## config.mk

```make
export PLATFORM = asap7
export DESIGN_NAME = rob_queue
export DESIGN_NICKNAME = d
export VERILOG_FILES = /design/src/rtl/rob_pkg.sv /design/src/rtl/rob_ptr.sv /design/src/rtl/rob_queue.sv
export SDC_FILE = /design/constraint.sdc
export NUM_CORES = 2
export LEC_CHECK = 0
export BUFFER_PORTS_ARGS = -buffer_cell BUFx2_ASAP7_75t_R
export CAP_MARGIN = 20
export CORE_MARGIN = 1
export CORE_UTILIZATION = 45
export CORNER = BC
export DETAILED_ROUTE_END_ITERATION = 10
export GPL_ROUTABILITY_DRIVEN = 0
export SKIP_CTS_REPAIR_TIMING = 1
export SLEW_MARGIN = 0
export SYNTH_ARGS = -nofsm -noshare
export SYNTH_HDL_FRONTEND = slang
export SYNTH_SLANG_ARGS = --single-unit
export TNS_END_PERCENT = 20
```

## constraint.sdc

```tcl
# times in ps, capacitances in fF
create_clock -name clk -period 390 [get_ports clk]
set_input_delay 0 -clock clk [delete_from_list [all_inputs] [get_ports clk]]
set_output_delay 0 -clock clk [all_outputs]
set_load 1 [all_outputs]
```

## src/rtl/rob_pkg.sv

```systemverilog
// Shared types and default sizing for the reorder buffer.
package rob_pkg;
  localparam int ROB_DEPTH = 8;
  localparam int ROB_XLEN  = 32;
  localparam int ROB_TAG_W = $clog2(ROB_DEPTH);
  localparam int ROB_CNT_W = ROB_TAG_W + 1;

  typedef struct packed {
    logic                valid;
    logic                done;
    logic                mispredict;
    logic [4:0]          rd;
    logic [31:0]         inst;
    logic [ROB_XLEN-1:0] data;
    logic [ROB_XLEN-1:0] target;
  } rob_entry_t;
endpackage

```

## src/rtl/rob_ptr.sv

```systemverilog
// Wrapping ring pointer; W bits wrap naturally because depth is a power of two.
module rob_ptr #(
  parameter int W = 3
) (
  input  logic         clk,
  input  logic         rst_n,
  input  logic         inc,
  input  logic         clr,
  output logic [W-1:0] ptr
);
  always_ff @(posedge clk or negedge rst_n) begin
    if (!rst_n)   ptr <= '0;
    else if (clr) ptr <= '0;
    else if (inc) ptr <= ptr + 1'b1;
  end
endmodule

```

## src/rtl/rob_queue.sv

```systemverilog
// In-order-retire reorder buffer with CDB capture and mispredict flush.
// Optional ROB_COMMIT_ORDER_EN adds a 64-bit retirement sequence counter.
module rob_queue
  import rob_pkg::*;
#(
  parameter int DEPTH = ROB_DEPTH,
  parameter int XLEN  = ROB_XLEN
) (
  input  logic                     clk,
  input  logic                     rst,
  input  logic                     alloc_valid,
  input  logic [4:0]               alloc_rd,
  input  logic [31:0]              alloc_inst,
  output logic                     alloc_ready,
  output logic [$clog2(DEPTH)-1:0] alloc_tag,
  input  logic                     cdb_valid,
  input  logic [$clog2(DEPTH)-1:0] cdb_tag,
  input  logic [XLEN-1:0]          cdb_data,
  input  logic                     cdb_mispredict,
  input  logic [XLEN-1:0]          cdb_target,
  input  logic [$clog2(DEPTH)-1:0] src_tag,
  output logic                     src_ready,
  output logic [XLEN-1:0]          src_data,
  output logic                     load_reg_wb,
  output logic [4:0]               regidx_wb,
  output logic [XLEN-1:0]          regdata_wb,
  output logic                     commit_valid,
  output logic [31:0]              commit_inst,
  output logic                     flush,
  output logic [XLEN-1:0]          flush_pc,
  output logic                     rob_empty
`ifdef ROB_COMMIT_ORDER_EN
  ,output logic [63:0]             commit_order
`endif
);
  localparam int TAG_W = $clog2(DEPTH);
  localparam int CNT_W = TAG_W + 1;

  rob_entry_t [DEPTH-1:0] ents;
  rob_entry_t             head_e;
  logic [TAG_W-1:0]       head, tail;
  logic [CNT_W-1:0]       count;
  logic                   alloc_fire;

  assign head_e       = ents[head];
  assign commit_valid = head_e.valid && head_e.done;
  assign flush        = commit_valid && head_e.mispredict;
  assign flush_pc     = head_e.target;
  assign load_reg_wb  = commit_valid && (head_e.rd != 5'd0) && !head_e.mispredict;
  assign regidx_wb    = head_e.rd;
  assign regdata_wb   = head_e.data;
  assign commit_inst  = head_e.inst;

  // Readiness is from count alone, so a full ROB stalls even while retiring.
  assign alloc_ready = (count != CNT_W'(DEPTH));
  assign alloc_fire  = alloc_valid && alloc_ready && !flush;
  assign alloc_tag   = tail;
  assign rob_empty   = (count == '0);

  assign src_ready = ents[src_tag].valid && ents[src_tag].done;
  assign src_data  = ents[src_tag].data;

  rob_ptr #(.W(TAG_W)) u_head (
    .clk(clk), .rst_n(rst), .inc(commit_valid), .clr(flush), .ptr(head)
  );
  rob_ptr #(.W(TAG_W)) u_tail (
    .clk(clk), .rst_n(rst), .inc(alloc_fire), .clr(flush), .ptr(tail)
  );

  // Commit clear is last so it wins over any stray write to the head slot.
  always_ff @(posedge clk or negedge rst) begin
    if (!rst) begin
      ents <= '0;
    end else if (flush) begin
      ents <= '0;
    end else begin
      if (alloc_fire)
        ents[tail] <= '{valid: 1'b1, done: 1'b0, mispredict: 1'b0, rd: alloc_rd,
                        inst: alloc_inst, data: '0, target: '0};
      if (cdb_valid && ents[cdb_tag].valid) begin
        ents[cdb_tag].done       <= 1'b1;
        ents[cdb_tag].data       <= cdb_data;
        ents[cdb_tag].mispredict <= cdb_mispredict;
        ents[cdb_tag].target     <= cdb_target;
      end
      if (commit_valid) ents[head] <= '0;
    end
  end

  always_ff @(posedge clk or negedge rst) begin
    if (!rst)       count <= '0;
    else if (flush) count <= '0;
    else begin
      case ({alloc_fire, commit_valid})
        2'b10:   count <= count + 1'b1;
        2'b01:   count <= count - 1'b1;
        default: count <= count;
      endcase
    end
  end

`ifdef ROB_COMMIT_ORDER_EN
  // Counts every retirement, the flushing branch included.
  always_ff @(posedge clk or negedge rst) begin
    if (!rst)              commit_order <= '0;
    else if (commit_valid) commit_order <= commit_order + 64'd1;
  end
`else
  // Retirement order counter not built.
`endif
endmodule
```

## Yosys cells after proc, flatten, opt, wreduce, memory -nomap -nowiden

Index checks and enable logic that the tools add are counted.

| cells by class | value |
|---|---|
| add/subtract/negate cells | 4 |
| $lt $le $gt $ge | 7 |
| equality and inequality tests | 3 |
| multiplexer cells | 35 |
| bitwise operators | 2 |
| reduce and logical (&&, ||, !) cells | 18 |

Operator list:

| cell | number |
|---|---|
| 832-bit two-way mux | 6 |
| 832-bit bitwise mux | 5 |
| 104-bit demux with 3-bit select | 6 |
| 104-bit binary-select mux with 3-bit select | 3 |
| 832-bit bitwise AND | 1 |
| 832-bit inverter | 1 |
| 104-bit two-way mux | 5 |
| 103-bit two-way mux | 1 |
| 102-bit two-way mux | 1 |
| 64-bit two-way mux | 1 |
| 32-bit two-way mux | 1 |
| 3-bit by 4-bit < comparator with 1-bit output (second input constant) | 4 |
| 3-bit two-way mux | 4 |
| 1-bit logical AND | 11 |
| 3-bit by 1-bit greater-or-equal comparator with 1-bit output (second input constant) | 3 |
| 4-bit one-hot mux with 2 select lines | 1 |
| 3-bit by 1-bit adder with 3-bit output (second input constant) | 2 |
| 5-bit nonzero test | 1 |
| 4-bit by 1-bit adder with 4-bit output (second input constant) | 1 |
| 4-bit logical NOT | 1 |
| 4-bit two-way mux | 1 |
| 4-bit inequality test (second input constant) | 1 |
| 2-bit nonzero test | 2 |
| 4-bit by 1-bit subtractor with 4-bit output (second input constant) | 1 |
| 4 further kinds | 5 |

| word-level totals | value |
|---|---|
| bits in registers | 842 |
| bits of input ports | 112 |
| word-level logic and storage cells | 128 |

## Logic depth before layout (Yosys ltp)

| depth | value |
|---|---|
| depth after elaboration | 17 |
| gate-level depth with buffers | 13 |
| mapped depth without buffers | 11 |

## Cells and area by module

Synthesis repeated with hierarchy kept, for this count alone.

| second synthesis, totals | value |
|---|---|
| cells, all modules | 4028 |
| area total of the unflattened synthesis | 623.280 sq um |

By module, submodules not included:

| module | times used | cells each | area an instance (sq um) | sequential area each (sq um) |
|---|---|---|---|---|
| rob_queue | 1 | 3994 | 618.352 | 316.911 |
| rob_ptr | 2 | 17 | 2.464 | 1.137 |

## Least setup slack after synthesis

Ideal clock, no wire load.

| timing path | value |
|---|---|
| kind | register to register |
| start | register u_head.ptr[1] |
| end | register count[1] |
| arrival | 276.6 ps |
| data required time | 375.3 ps |
| setup slack | 98.7 ps |
| stages on the path, launching flop included | 12 |
| buffers on the path | 3 |
| period minus slack after synthesis | 291.3 ps |
| cells stage by stage | DFFASRHQNx1 > BUFx6f > BUFx6f > OA211x2 > AOI22x1 > BUFx6f > AND2x2 > INVx1 > NAND2x1 > FAx1 > AND3x1 > OR4x1 |

| on the way | value |
|---|---|
| word-level cells in the longest chain between the ends | 9 |
| elaborated cells on any way between the ends | 11 |
| classes of those cells | eq/ne: 2; mux: 4; reduce/logical: 5 |

RTL lines:

| element | line | RTL |
|---|---|---|
| from (decl) | rob_ptr.sv:9 | `output logic [W-1:0] ptr` |
| from (signal assigned) | rob_ptr.sv:14 | `else if (inc) ptr <= ptr + 1'b1;` |
| 104-bit binary-select mux with 3-bit select * | rob_queue.sv:45 | `assign head_e = ents[head];` |
| 104-bit two-way mux (not written as such) * | rob_queue.sv:45 |  |
| 1-bit logical AND * | rob_queue.sv:46 | `assign commit_valid = head_e.valid && head_e.done;` |
| via commit_valid | rob_queue.sv:27 | `output logic commit_valid,` |
| 1-bit logical AND | rob_queue.sv:47 | `assign flush = commit_valid && head_e.mispredict;` |
| 1-bit logical NOT | rob_queue.sv:56 | `assign alloc_fire = alloc_valid && alloc_ready && !flush;` |
| 1-bit logical AND | rob_queue.sv:56 |  |
| 2-bit by 1-bit == test with 1-bit output or 2-bit == test (tied branches) | rob_queue.sv:94 | `case ({alloc_fire, commit_valid})` |
| 4-bit one-hot mux with 2 select lines | rob_queue.sv:94 |  |
| 4-bit two-way mux | rob_queue.sv:92 | `else if (flush) count <= '0;` |
| to (signal assigned) | rob_queue.sv:95 | `2'b10: count <= count + 1'b1;` |
| to (signal assigned) | rob_queue.sv:96 | `2'b01: count <= count - 1'b1;` |
| to (signal assigned) | rob_queue.sv:97 | `default: count <= count;` |
| to (decl) | rob_queue.sv:42 | `logic [CNT_W-1:0] count;` |

Mark *: on every way through the listed nets, which the timed path passes. The rest lies on a longest branch. The select of a mux whose other input is x is not followed.
A chain may end at the register's enable or synchronous reset.

## Worst setup path in the final report

| timing path | value |
|---|---|
| start | register u_head.ptr[1] |
| end | output flush |

| on the way | value |
|---|---|
| word-level cells in the longest chain between the ends | 4 |

RTL lines:

| element | line | RTL |
|---|---|---|
| 104-bit binary-select mux with 3-bit select * | rob_queue.sv:45 |  |
| 104-bit two-way mux (not written as such) * | rob_queue.sv:45 |  |
| 1-bit logical AND | rob_queue.sv:46 |  |
| 1-bit logical AND * | rob_queue.sv:47 |  |
| to (decl) | rob_queue.sv:29 | `output logic flush,` |

Every way passes the cells marked *; elsewhere a longest branch is shown, timed or not. The select of a mux whose other input is x is not followed.

==> summary.txt <==
Route
  • Via-to-Cell Ratio: 9.41
  • DR DRC count: 0
  • Drt pass-1 iters: 5
  • Routed wire length: 25,300 um
  • First-iteration detailed-routing DRC count: around 2.0k
  • Wl on M2: between 8000 and 9000 um
  • Via count: approximately 66k
  • M4 routed wirelength: ~4300 um
  • M3 wire length: between 10,000 and 15,000 um
  • Wirelength per Cell: between 3 and 4 um
  • Post-DRT Antenna Nets: 0

Worst setup path
  • Maximum fanout along the worst path: 65
  • Crit path required time: ~400 ps
  • Reg2reg end: ents[408]
  • Reg2reg path depth: 11
  • End of the critical path: flush
  • Critical setup path kind: register to output port
  • Reg-to-reg startpoint: u_head.ptr[1]
  • Startpoint Class: register
  • Crit path from: u_head.ptr[1]
  • Worst setup EP type: output port
  • R2R Setup Slk: ~4.5 ps
  • Arr. time, crit path: 421 ps

CTS
  • Worst-Skew Late Latency: between 80 and 90 ps
  • H-tree depth: 2
  • CTS Sinks: approximately 840
  • Clock Tree Buf Depth: 3
  • Worst-path clk slew: between 15 and 20 ps
  • CTS Buf Count: 47
  • CTS tree: built
  • CTS root buf: BUFx8

Timing
  • Skew final: 7.94 ps
  • Setup repair after global routing missed its margin: yes
  • Final setup vio count: 10
  • Tmin final: about 420 ps
  • PnR worst setup slack: -31.0 ps
  • Slew @ Worst Pin: about 310 ps
  • Max-slew violations: 0
  • Max_slew headroom: under 10%
  • Final Hold Fails: 0
  • Final period utilization: 108%
  • Highest clock rate: roughly 2.4 GHz

Pwr
  • PwrDens: between 20,000 and 25,000 nW/um^2
  • LEAKAGE: 416 nW
  • Worst ir drop on vdd: ~10 mV

Yosys
  • Share of the synthesized area in the top cell type: between 40% and 50%
  • Synth Cell Area: approximately 740 sq um
  • Synth area leader: DFFASRHQNx1
  • Top cells by count, synth: DFFASRHQNx1 (842), OA211x2 (798), INVx1 (577)
  • Most common flop cell mapped by yosys: DFFASRHQNx1
  • Yosys cell types: between 40 and 50
  • Cells after synthesis: between 5k and 6k
  • Async SR Flop Fraction: between 90% and 100%
  • Top cells by area, synth: DFFASRHQNx1 (43%), OA211x2 (13%), AO32x1 (8.3%)
  • Sequential element share of the synthesized area: between 40% and 50%
  • Synthesis-stage register bit count: approximately 840
  • Synth Area per Inst: around 0.14 sq um
  • Cell with the most instances after synthesis: DFFASRHQNx1
  • Yosys warns: 1

Global route
  • Largest net degree at the start of global routing: approximately 110
  • First-pass GRT wire length: 34,600 um
  • Overall routing resource usage: roughly 16%
  • Vias in the first global route: between 50k and 60k
  • Overflow after GRT: 0

Die
  • Rows: approximately 150
  • # IOs: 254
  • Initial core utilization: between 40 and 50%
  • Die X: around 42 um
  • Die Ht: 42.4 um
  • Die footprint: between 1500 and 2000 sq um
  • Floorplan core area: between 1500 and 2000 sq um

Job
  • Maximum capacitance violations: 0

Layout
  • Final net count: 6,740
  • Filler instances: 8,684
  • Layout Area Growth over Synthesis: 14.5%
  • Ant diodes: 0
  • Final Non-Filler Cells: 7,032
  • Share of layout cells above drive strength 1: between 30% and 40%
  • Final Core Density: between 50% and 60%

Placement
  • HPWL after DPL: around 14,000 um
  • Placed insts: between 6k and 7k
  • I/O Buffers: between 200 and 300

Outcome
  • Failing checks: negative setup slack
  • Outcome: finished, violations left

Min path
  • HP Class: input port to register
cells by family (layout without fill, tap and decap cells):
logic type	after synthesis	count (layout)	synth area share [%]
and+or+nand+nor	1001	1001	12.1
buffers and inverters	1229	1778	10.3
other	1	842	0.00594
xor gates and xnor gates	2	2	0.0436
DFF	842	842	43.4
adders and majority gates	1	1	0.0277
AOI/OAI and AO/OA	2193	2193	34.2
power by group:
part | leakage (nW) | internal (W) | switching (W) | total, W
logic | 306 | 0.00550 | 0.00482 | 0.0103
clock network | 18.1 | 0.00129 | 0.00122 | 0.00252
registers | 91.6 | 0.00500 | 0.00105 | 0.00604
total | 416 | 0.0118 | 0.00709 | 0.0189
layer usage:
metal | up-vias | part of all wire, % | track usage [%]
M7 | - | 0 | 0
M6 | 2 | 0.016 | 0
M5 | 8 | 2.0 | 2.53
M4 | 480 | 17 | 4.88
M3 | 6938 | 48 | 31.3
M2 | 37481 | 33 | 38.4
M1 | 21236 | - | -
registers in the layout (all words and copies together) (netlist names):
register	flops
count	4
ents	832
u_head.ptr	3
u_tail.ptr	3
layout make-up:
class                      instances  area (sq um)  share of cell area (%)
tie                              842          36.8                    4.37
multi-input combinational       3197           342                    40.6
inverter                         580          25.6                    3.04
clock buffer                      73          18.0                    2.14
clock inverter                     8         0.948                   0.112
tap                              373          10.9                    1.29
timing repair buffer            1117          89.0                    10.6
sequential                       842           319                    37.9
worst max-delay path, stage by stage (launching register included):
cell and delay (ps):
DFFASRHQNx1 45, BUFx3 19, BUFx3 15, NAND2x1 6, OA211x2 30, AOI22x1 25, AO211x2 39, INVx8 12
BUFx10 29, BUFx6f 40
worst min path at each step:
stage / from / end / slack (ps) / cells after the start
finish: cdb_data[11] / ents[355] / 4 / 7
floorplan: rst / count[0] / -17 / 0
detailed placement: rst / ents[402] / 11 / 1
global placement: rst / ents[402] / 11 / 1
global route: alloc_inst[21] / ents[85] / -0.1 / 7
CTS: rst / ents[403] / -83 / 1
stage by stage:
| step | setup TNS [ps] | total power, W | cell area (sq um) | hold slack [ps] | worst slack (ps) |
|---|---|---|---|---|---|
| after global routing | -318 | 0.0194 | 843 | -0.145 | -36.9 |
| after CTS | -948 | 0.0184 | 791 | -83.1 | -28.4 |
| after floorplan | 0 | 0.0142 | 773 | -16.9 | 98.7 |
| after global placement | 0 | 0.0158 | 772 | 11.3 | 5.06 |
| final | -197 | 0.0189 | 843 | 3.84 | -31.0 |
| after detailed placement | 0 | 0.0159 | 772 | 11.3 | 6.86 |
layout by cell type (no fill, tap or decap), drive strengths merged:
master / synthesis / routed
OA22: 70 / 70
INV: 580 / 587
AO32: 521 / 521
NAND3: 1 / 1
AOI22: 2 / 2
OR3: 71 / 71
OA211: 798 / 798
OA21: 99 / 99
OR2: 14 / 14
OAI22: 17 / 17
OR5: 1 / 1
OR4: 22 / 22
NOR2: 171 / 171
AO21: 326 / 326
OA222: 53 / 53
OAI21: 229 / 229
NOR3: 3 / 3
AO211: 1 / 1
AO222: 3 / 3
BUF: 649 / 1190
NAND2: 192 / 192
AOI21: 46 / 46
XNOR2: 2 / 2
AND5: 2 / 2
AND4: 3 / 3
CKINVDC: 0 / 1
AOI211: 2 / 2
AO22: 1 / 1
FA: 1 / 1
TIEHI: 1 / 842
DFFASRHQN: 842 / 842
AND2: 241 / 241
AO221: 25 / 25
AND3: 280 / 280
Power figures use the tool's default switching activity.
